**src/rtl/frequency_counter_multi.sv**
```systemverilog
// Multi-channel gated edge counter with a multiplexed hex display of one channel.
module frequency_counter_multi #(
  parameter  int NUM_CH         = 4,
  parameter  int COUNT_W        = 16,
  parameter  int PERIOD_W       = 16,
  parameter  int PERIOD_DEFAULT = 1000,
  parameter  int DIGITS         = 2,
  parameter  int SCAN_W         = 10,
  parameter  int SYNC_STAGES    = 2,
  localparam int CH_SEL_W       = (NUM_CH > 1) ? $clog2(NUM_CH) : 1
) (
  input  logic                clk,
  input  logic                reset,
  input  logic [NUM_CH-1:0]   signal,
  input  logic                period_load,
  input  logic [PERIOD_W-1:0] period,
  input  logic [CH_SEL_W-1:0] ch_sel,
  input  logic                hold,
  output logic [6:0]          segments,
  output logic [DIGITS-1:0]   digit,
  output logic                window_done,
  output logic [NUM_CH-1:0]   overflow
);

  logic [NUM_CH-1:0]   sync_q [SYNC_STAGES];
  logic [NUM_CH-1:0]   prev_q;
  logic [NUM_CH-1:0]   edge_p;
  logic [NUM_CH-1:0]   sat;
  logic [NUM_CH-1:0]   ovf;
  logic [COUNT_W-1:0]  count     [NUM_CH];
  logic [COUNT_W-1:0]  count_nxt [NUM_CH];
  logic [COUNT_W-1:0]  result    [NUM_CH];
  logic [PERIOD_W-1:0] period_reg;
  logic [PERIOD_W-1:0] timer;
  logic                terminal;

  logic [SCAN_W-1:0]   scan_q;
  logic [1:0]          dig_idx;
  logic [1:0]          next_idx;
  logic                wrap;
  logic [CH_SEL_W-1:0] sel_ch;
  logic [COUNT_W-1:0]  shown;
  logic                dash;
  logic [3:0]          nibble;

  function automatic logic [6:0] hex7(input logic [3:0] n);
    case (n)
      4'h0: hex7 = 7'b0111111;
      4'h1: hex7 = 7'b0000110;
      4'h2: hex7 = 7'b1011011;
      4'h3: hex7 = 7'b1001111;
      4'h4: hex7 = 7'b1100110;
      4'h5: hex7 = 7'b1101101;
      4'h6: hex7 = 7'b1111101;
      4'h7: hex7 = 7'b0000111;
      4'h8: hex7 = 7'b1111111;
      4'h9: hex7 = 7'b1101111;
      4'hA: hex7 = 7'b1110111;
      4'hB: hex7 = 7'b1111100;
      4'hC: hex7 = 7'b0111001;
      4'hD: hex7 = 7'b1011110;
      4'hE: hex7 = 7'b1111001;
      default: hex7 = 7'b1110001;
    endcase
  endfunction

  always_ff @(posedge clk or posedge reset) begin
    if (reset) begin
      for (int unsigned s = 0; s < SYNC_STAGES; s++) sync_q[s] <= '0;
      prev_q <= '0;
    end else begin
      sync_q[0] <= signal;
      for (int unsigned s = 1; s < SYNC_STAGES; s++) sync_q[s] <= sync_q[s-1];
      prev_q <= sync_q[SYNC_STAGES-1];
    end
  end

  assign edge_p   = sync_q[SYNC_STAGES-1] & ~prev_q;
  assign terminal = (timer == period_reg - PERIOD_W'(1));

  always_comb begin
    sat = '0;
    for (int unsigned i = 0; i < NUM_CH; i++) begin
      count_nxt[i] = count[i];
      sat[i]       = edge_p[i] && (count[i] == '1);
      if (edge_p[i] && !sat[i]) count_nxt[i] = count[i] + COUNT_W'(1);
    end
  end

  // the closing window's last edge is folded in via count_nxt/sat at latch time
  always_ff @(posedge clk or posedge reset) begin
    if (reset) begin
      period_reg  <= PERIOD_W'(PERIOD_DEFAULT);
      timer       <= '0;
      window_done <= 1'b0;
      ovf         <= '0;
      overflow    <= '0;
      for (int unsigned i = 0; i < NUM_CH; i++) begin
        count[i]  <= '0;
        result[i] <= '0;
      end
    end else if (period_load) begin
      period_reg  <= (period == '0) ? PERIOD_W'(1) : period;
      timer       <= '0;
      window_done <= 1'b0;
      ovf         <= '0;
      for (int unsigned i = 0; i < NUM_CH; i++) count[i] <= '0;
    end else begin
      window_done <= terminal;
      if (terminal) begin
        timer <= '0;
        ovf   <= '0;
        if (!hold) overflow <= ovf | sat;
        for (int unsigned i = 0; i < NUM_CH; i++) begin
          count[i] <= '0;
          if (!hold) result[i] <= count_nxt[i];
        end
      end else begin
        timer <= timer + PERIOD_W'(1);
        ovf   <= ovf | sat;
        for (int unsigned i = 0; i < NUM_CH; i++) count[i] <= count_nxt[i];
      end
    end
  end

  generate
    if ((1 << CH_SEL_W) > NUM_CH) begin : g_clamp
      assign sel_ch = (32'(ch_sel) < NUM_CH) ? ch_sel : '0;
    end else begin : g_direct
      assign sel_ch = ch_sel;
    end
  endgenerate

  assign wrap     = (scan_q == '1);
  assign next_idx = (dig_idx == 2'(DIGITS - 1)) ? 2'd0 : dig_idx + 2'd1;
  assign shown    = result[sel_ch];
  assign dash     = overflow[sel_ch] || ((shown >> (4 * DIGITS)) != '0);
  assign nibble   = 4'(shown >> {next_idx, 2'b00});

  always_ff @(posedge clk or posedge reset) begin
    if (reset) begin
      scan_q   <= '0;
      dig_idx  <= 2'd0;
      digit    <= DIGITS'(1);
      segments <= 7'b0111111;
    end else begin
      scan_q <= scan_q + SCAN_W'(1);
      if (wrap) begin
        dig_idx  <= next_idx;
        digit    <= DIGITS'(1) << next_idx;
        segments <= dash ? 7'b1000000 : hex7(nibble);
      end
    end
  end

endmodule
```
**config.mk**
```make
export PLATFORM = ihp-sg13g2
export DESIGN_NAME = frequency_counter_multi
export DESIGN_NICKNAME = d
export VERILOG_FILES = /design/src/rtl/frequency_counter_multi.sv
export SDC_FILE = /design/constraint.sdc
export NUM_CORES = 1
export LEC_CHECK = 0
export BUFFER_PORTS_ARGS = -buffer_cell sg13g2_buf_2
export CORE_ASPECT_RATIO = 0.9
export CORE_MARGIN = 22
export CORE_UTILIZATION = 55
export CTS_BUF_LIST = sg13g2_buf_4 sg13g2_buf_8
export DETAILED_ROUTE_END_ITERATION = 12
export HOLD_SLACK_MARGIN = 0.12
export PLACE_DENSITY = 0.75
export SYNTH_ARGS = -nofsm -noshare
export SYNTH_HDL_FRONTEND = slang
export SYNTH_SLANG_ARGS = --single-unit
```
**constraint.sdc**
```tcl
create_clock -name clk -period 11.17 [get_ports clk]
set_clock_uncertainty 0.2 [all_clocks]
set_input_delay 2.234 -clock clk [delete_from_list [all_inputs] [get_ports clk]]
set_output_delay 2.234 -clock clk [all_outputs]
set_load 0.005 [all_outputs]
```
==> results summary, run 1 <==
For this run, the share of the core covered by cells in the final layout is 0.598. The total iterations of the first detailed-routing run is 4. TritonCTS built the clock tree. The final weighted congestion of routability-driven global placement came out at just over 0.5. The number of tap cells added at floorplan came out at 0. The largest fanout on the critical path came out at 8. The final count of negative-setup-slack endpoints is 0.

The first global-routing pass estimated between 40 and 50 mm of wire. The number of violations reported at the end of detailed-routing iteration 0 is a little over 200. The startpoint identified for the worst register-to-register timing path is period_reg[1]$_DFFE_PP0P_. The latest clock arrival within the worst-skew pair is ~0.27 ns. The number of max-fanout violations in the final report is 0. The die outline area is between 50,000 and 60,000 um^2.

The number of max-cap violations is 0. Detailed routing placed a total of 11.6 mm of wire on Metal3. The startpoint identified for the worst hold timing path is result[42]$_DFFE_PP0P_. The number of port buffers came out at 39. The critical path goes through buf_2 > inv_1 > buf_1 > buf_1 > buf_1 > buf_1 > buf_1 > buf_1. Entering global routing, the biggest net connects 9 pins. The proportion of layout cells with a drive suffix above 1 is 0.0860. The detailed router placed 6,318 vias in this run. The time the final worst path needs with I/O delays and setup is about 3.8 ns.

The number of global-route vias before repair is ~6,700. Counting every instance in the synthesized netlist gives 881. For this run, the number of Yosys warnings is 1.

Buffers inserted to repair hold after CTS numbered 32. The normalized max-slew margin is 0.802. By startpoint and endpoint, the worst setup path is classified as in -> async. After clock tree synthesis, the repair step resized 0 gates.

From left edge to right edge, the die measures ~230 um. The count of buffers added by post-CTS timing repair for setup came out at 0. The netlist area before placement is ~18,000 um^2. The initial antenna violation count is 0. The post-synthesis net count came out at just over 900. The number of different library cells in the post-synthesis netlist came out at 35. The detailed router used layers up to and including Metal5. Summed over all instances, the cell type with the most area after synthesis is sg13g2_dfrbpq_1. The estimated wirelength of the detail-placed design came out at 20.0 mm. The largest registers in the layout are count (64), result (64).

The depth of the CTS H-tree is 2. The fraction of the cycle the final worst path needs is 0.344. For this run, the post-layout net count is 1,025. The total core area came out at 32,300 um^2. Final hold analysis gives a worst-case slack of around 0.12 ns. The share of the synthesized area in the top cell type is 0.555. The sequential-to-total area share from yosys stat is 0.555. STA classifies the critical path endpoint as an async pin. Setup repair after global routing left no endpoint under its margin. Among the stages of the critical path, the cell type that occurs most often is sg13g2_buf_1.

Dividing the detail-routed wire length by the instance count gives ~26 um. The routed design uses 596 um of Metal4 wire. The layout-stage area growth over the synthesis result is 8.17%. Summed over all layers, the routed wires come to around 26 mm. Clock-pin slew was measured on the worst setup and hold paths at ~0.03 ns. The number of antenna diodes in the final layout is 0. The hold violation count in the final report is 0.

The final-layout setup total negative slack came out at 0 ns. The chip height is 215 um. The number of instances in the placed design came out at 934. The total leakage power came out at between 900 and 1000 nW. In this design, the stage delay of the slowest critical-path cell is between 0.2 and 0.25 ns. The sequential cells in the finished layout cover a total of between 9000 and 10,000 um^2. The peak clock frequency supported by timing came out at roughly 260 MHz. The number of storage elements in the synthesis netlist is ~200. Ranked by total cell area, the synthesized netlist is headed by sg13g2_dfrbpq_1 (55%), sg13g2_mux2_1 (7.5%), sg13g2_xnor2_1 (4.6%), sg13g2_nor2b_1 (3.7%), sg13g2_nor2_1 (2.8%). The clock tree root driver cell is sg13g2_buf_8. After detailed routing, the number of remaining DRC violations is 0. Dividing the detail-routed via count by the number of cells gives 6.32.

The most critical setup path has its startpoint at reset. The number of clock sinks seen by CTS came out at between 200 and 250. The effective utilization at floorplan came out at 0.553. The tightest min-delay check is of the reg -> reg type.

The predominant post-synthesis flop cell is sg13g2_dfrbpq_1. The number of clock buffers inserted by TritonCTS is 31. For this block, wires on Metal2 add up to 14.1 mm. The slew at the pin closest to its max-slew limit came out at approximately 0.5 ns. On the critical path, the stage with the largest delay is an instance of sg13g2_buf_1.

The final instance count without filler cells came out at approximately 1,000. The synthesized area per cell came out at 20.2 um^2. The number of primary I/O pins came out at 40. The number of slew-limit violations in the final report was 0.

The global routing usage summed across all routing layers came out at 0.0698. The area used by multi-input combinational logic is 7060 um^2. The count of standard-cell rows is 45. Once detail routing completed, the nets flagged for antenna violations numbered 0.

The cell count of the worst hold path is 1. The run finished with clean final reports. The arrival time at the worst endpoint is roughly 3.7 ns. The required time at the worst-slack endpoint came out at approximately 11 ns.

The count of filler cells inserted in the layout came out at ~1,600. The total congestion overflow after global routing is 0. STA classifies the critical path startpoint as an input port. Across the VDD grid, the largest voltage drop is between 800 and 900 uV. The power density relative to cell area is 73.8 nW/um^2. The maximum root-to-sink buffer count is 3.

The logic depth of the worst register-to-register path came out at 10.
==> cells by family (layout without fill, tap and decap cells) <==
family | count (synthesis) | count (layout) | share of synthesized area
AND/OR/NAND/NOR | 352 | 352 | 0.180
multiplexers | 95 | 95 | 0.111
buffers and inverters | 87 | 206 | 0.0497
flip-flops | 202 | 202 | 0.555
AO/OA/AOI/OAI | 57 | 57 | 0.0334
XOR/XNOR | 88 | 88 | 0.0716
==> report_power, final <==
| group | internal, mW | switching [mW] |
|---|---|---|
| combinational | 0.0189 | 0.0253 |
| clock | 0.219 | 0.172 |
| sequential | 0.980 | 0.00699 |
==> routing by layer <==
layer   vias up  track usage
Metal5        -            0
Metal4        2      0.00231
Metal3      114        0.112
Metal2     2776        0.172
Metal1     3426            -
==> worst paths after layout <==
kind,end,slack [ns]
min in group asynchronous,scan_q[2]$_DFF_PP0_,2.10
min reg2reg,result[42]$_DFFE_PP0P_,0.12
max in group clk,overflow[3]$_DFFE_PP0P_,7.41
min,result[42]$_DFFE_PP0P_,0.12
max,result[54]$_DFFE_PP0P_,7.32
max reg2reg,overflow[3]$_DFFE_PP0P_,8.16
==> worst max-delay path: cells and delay by family <==
kind	cells	cell delay, ns
buf+inv	8	1.51
==> cells in the mapped netlist, types with 3 or more instances <==
| master | instances |
|---|---|
| sg13g2_dfrbpq_1 | 202 |
| sg13g2_mux2_1 | 74 |
| sg13g2_nor2b_1 | 73 |
| sg13g2_nor2_1 | 70 |
| sg13g2_xnor2_1 | 56 |
| sg13g2_nand2_1 | 48 |
| sg13g2_inv_1 | 34 |
| sg13g2_xor2_1 | 32 |
| sg13g2_nand3_1 | 31 |
| sg13g2_buf_1 | 29 |
| sg13g2_nor3_1 | 29 |
| sg13g2_nand4_1 | 22 |
| sg13g2_nor4_1 | 21 |
| sg13g2_a21oi_1 | 19 |
| sg13g2_and2_1 | 16 |
| sg13g2_o21ai_1 | 13 |
| sg13g2_mux4_1 | 12 |
| sg13g2_nand2b_1 | 12 |
| sg13g2_a22oi_1 | 11 |
| sg13g2_a21o_1 | 9 |
| sg13g2_buf_4 | 9 |
| sg13g2_mux2_2 | 9 |
| sg13g2_and3_1 | 8 |
| sg13g2_and4_1 | 8 |
| sg13g2_buf_8 | 8 |
| sg13g2_a221oi_1 | 5 |
| sg13g2_buf_2 | 4 |
| sg13g2_buf_16 | 3 |
| sg13g2_nand3b_1 | 3 |
| sg13g2_or4_1 | 3 |
==> placed cells by master, fill, tap and decap left out, types with 13 or more instances in the layout <==
cell / synthesis / final
sg13g2_xnor2_1: 56 / 56
sg13g2_nor3_1: 29 / 29
sg13g2_nor4_1: 21 / 21
sg13g2_dlygate4sd3_1: 0 / 32
sg13g2_o21ai_1: 13 / 13
sg13g2_buf_8: 8 / 33
sg13g2_inv_1: 34 / 34
sg13g2_dfrbpq_1: 202 / 202
sg13g2_buf_2: 4 / 39
sg13g2_nand4_1: 22 / 22
sg13g2_buf_1: 29 / 67
sg13g2_xor2_1: 32 / 32
sg13g2_nor2_1: 70 / 70
sg13g2_nor2b_1: 73 / 73
sg13g2_a21oi_1: 19 / 19
sg13g2_nand2_1: 48 / 48
sg13g2_mux2_1: 74 / 74
sg13g2_and2_1: 16 / 16
sg13g2_nand3_1: 31 / 31
==> stage by stage <==
stage	cell area (um^2)	worst slack [ns]	power, mW
finish	19300	7.32	1.42
detailed placement	18000	7.01	1.04
floorplan	17800	5.10	1.04
global placement	18000	7.03	1.04
CTS	19300	7.28	1.43
global route	19300	7.17	1.46
==> layout make-up <==
cell class | count | share of cell area
Clock inverter | 1 | 0.000940
Inverter | 34 | 0.00959
Multi-Input combinational cell | 592 | 0.366
Timing Repair Buffer | 138 | 0.0706
Sequential cell | 202 | 0.513
Clock buffer | 33 | 0.0403
(Power assumes the default switching activity.)
==> inputs of run 2 (changes only) <==
Settings changed: PLACE_DENSITY 0.75 to 0.78.
Clock period 11.17 ns to 3.2 ns, I/O delays scaled along.
==> run 2 against run 1 <==
Against the previous run: clock power rose to 3.5 times the previous value; total power rose to 3.5 times the previous value; non-clock buffer count up 1; via count about the same; global-route usage up 0.13 points; worst setup slack worse by 6.6 ns; combinational power rose to 3.5 times the previous value; final area about the same; cell count up 0.10%.
==> results summary, run 2 (synthesis results as in run 1) <==
The run finished with clean final reports. The die outline area came out at 50,200 um^2. The number of clock sinks seen by CTS is roughly 200. Setup repair after global routing left no endpoint under its margin. The internal reg-to-reg setup slack came out at approximately 0.69 ns. The number of DRC violations after detailed routing is 0.

After clock tree synthesis, the clock-pin slew on the worst setup and hold paths is roughly 0.030 ns. Leaving out fill and tap cells, the most frequent cells in the layout are sg13g2_dfrbpq_1 (202), sg13g2_mux2_1 (74), sg13g2_nor2b_1 (73). The setup slack after placement is roughly 0.67 ns.

The maximum root-to-sink buffer count is 3. The number of global-route vias before repair is between 6,000 and 7,000. The number of clock buffers inserted by TritonCTS came out at 31.

The largest registers in the layout are count (64), result (64). The detailed router put a total of between 10 and 15 mm of wire on Metal2. The total leakage power came out at between 900 and 1000 nW. The peak clock frequency supported by timing came out at between 300 and 400 MHz.

Along the worst path, the maximum fanout reaches 8. The detail route stage leaves a number of antenna-violating nets equal to 0. The logic depth of the worst register-to-register path came out at 10.

The fraction of the cycle the final worst path needs came out at 0.784. The length of routed Metal4 wiring is ~360 um. The number of tap cells added at floorplan came out at 0. Dividing the detail-routed wire length by the instance count gives approximately 27 um. The time the final worst path needs with I/O delays and setup is ~2.5 ns. The effective utilization at floorplan came out at 0.553. The number of slew-limit violations in the final report came to 0. Leaving out fill and tap cells, the most frequent cell in the layout is sg13g2_dfrbpq_1.

The via count is around 6,300. The count of filler cells inserted in the layout came out at 1,615. In the final layout, the share of cells above drive strength 1 is 0.0929. The worst-case setup margin in the final layout came out at roughly 0.7 ns. TritonCTS built the clock tree. The slew at the pin closest to its max-slew limit came out at slightly above 0.5 ns.

The count of buffers added on input and output ports is 39. The largest vdd supply drop came out at 2610 uV. The via density per instance came out at 6.31. The number of violations reported at the end of detailed-routing iteration 0 is 253. The endpoint of the worst register-to-register path is count[9]$_DFF_PP0_. The final count of negative-setup-slack endpoints is 0. The hold violation count in the final report came out at 0. The area used by multi-input combinational logic is approximately 7000 um^2. The register cell area after layout came out at ~9900 um^2. The type of element capturing the critical path is a flop. The class of the tightest hold or removal check is reg -> reg. The worst setup path is launched from a flop. In this run the worst setup path begins at period_reg[7]$_DFFE_PP1P_. The worst hold margin is ~0.11 ns. The clock tree root driver cell is sg13g2_buf_8. Summed over all layers, the global routing overflow is 0. Detailed routing placed a total of between 10 and 15 mm of wire on Metal3. The clock reaches the later pin of the worst-skew pair after ~0.27 ns. The number of max-fanout violations in the final report came out at 0. The count of buffers added by post-CTS timing repair for setup is 0. The final weighted congestion of routability-driven global placement is between 0.5 and 0.6. The global routing usage summed across all routing layers came out at 0.0711. The arrival time at the worst endpoint is ~2.5 ns. The number of instances in the placed design is approximately 940. The total detailed-routing wirelength came out at about 27 mm. The capturing element of the worst setup path is count[9]$_DFF_PP0_.

The floorplan has 45 rows. After legalization and detailed placement, the total HPWL measured just over 20 mm. The number of primary I/O pins is 40. Relative to the synthesized area, the layout overhead comes to 8.11%. The normalized max-slew margin is 0.798. The number of nets in the layout is between 1,000 and 1,500. The clock tree synthesis step divided the H-tree into 2 levels.

Across the run, the number of max-cap violations was 0. The cts-stage hold buffer count is 28. The initial antenna violation count came out at 0. The number of inserted diodes came out at 0. The final instance count without filler cells is 1,001. After clock tree synthesis, the repair step resized 0 gates. The worst setup path is of the reg -> reg kind. Entering global routing, the biggest net connects 9 pins. The total core area came out at between 30,000 and 40,000 um^2. The first-pass GRT wire length is around 43 mm. The chip height is about 210 um. The total iterations of the first detailed-routing run came out at 4. The horizontal extent of the die came out at around 230 um. The worst register-to-register path begins at period_reg[7]$_DFFE_PP1P_. In this run the power density over the cells is approximately 260 nW/um^2. The required time at the worst-slack endpoint is 3.15 ns. The final-layout setup total negative slack came out at 0 ns.
run 2: cell count changes in the layout (fill, tap and decap cells not counted):
cell	previous run	this run
sg13g2_buf_1	67	66
sg13g2_inv_2	0	1
sg13g2_buf_2	39	44
sg13g2_buf_4	0	1
sg13g2_inv_1	34	33
sg13g2_dlygate4sd3_1	32	28
run 2: how the worst min path moves through the flow:
stage | from | to | slack [ns] | cells past startpoint
6_report | segments[0]$_DFFE_PP1P_ | segments[0]$_DFFE_PP1P_ | 0.11 | 2
5_1_grt | result[40]$_DFFE_PP0P_ | result[40]$_DFFE_PP0P_ | 0.12 | 1
4_1_cts | segments[0]$_DFFE_PP1P_ | segments[0]$_DFFE_PP1P_ | 0.12 | 2
3_3_place_gp | sync_q[7]$_DFF_PP0_ | sync_q[3]$_DFF_PP0_ | -0.02 | 0
3_5_place_dp | sync_q[7]$_DFF_PP0_ | sync_q[3]$_DFF_PP0_ | -0.02 | 0
2_1_floorplan | sync_q[4]$_DFF_PP0_ | sync_q[0]$_DFF_PP0_ | -0.02 | 0
run 2: area by class of cell:
cell class | count | share of cell area
sequential | 202 | 0.513
multi-input combinational | 592 | 0.366
timing repair buffer | 139 | 0.0700
clock buffer | 33 | 0.0404
inverter | 34 | 0.00969
clock inverter | 1 | 0.000941
run 2: metal layers:
layer | part of all wire | global-route usage | vias to the layer above
Metal1 | - | - | 3435
Metal2 | 0.55 | 0.183 | 2801
Metal3 | 0.44 | 0.110 | 81
Metal4 | 0.013 | 0 | 0
Metal5 | 0 | 0 | -
run 2: critical path, stage by stage, from the launching register on:
cell	delay (ns)
sg13g2_dfrbpq_1	0.24
sg13g2_nand4_1	0.23
sg13g2_nor4_2	0.19
sg13g2_mux2_1	0.15
sg13g2_and4_1	0.15
sg13g2_nand4_1	0.19
sg13g2_o21ai_1	0.47
sg13g2_buf_1	0.23
sg13g2_buf_4	0.14
sg13g2_buf_1	0.15
sg13g2_nor2b_1	0.05
run 2: report_power, final:
part	total, mW	internal, mW	switching (mW)
combinational	0.155	0.0671	0.0877
clock	1.37	0.765	0.603
sequential	3.45	3.42	0.0239
run 2: stage by stage:
stage               total power [mW]  utilization  cell area [um^2]
global route                    5.09        0.598             19300
detailed placement              3.63        0.559             18000
floorplan                       3.60            -             17800
finish                          4.97        0.598             19300
CTS                             4.99        0.598             19300
global placement                3.62        0.559             18000
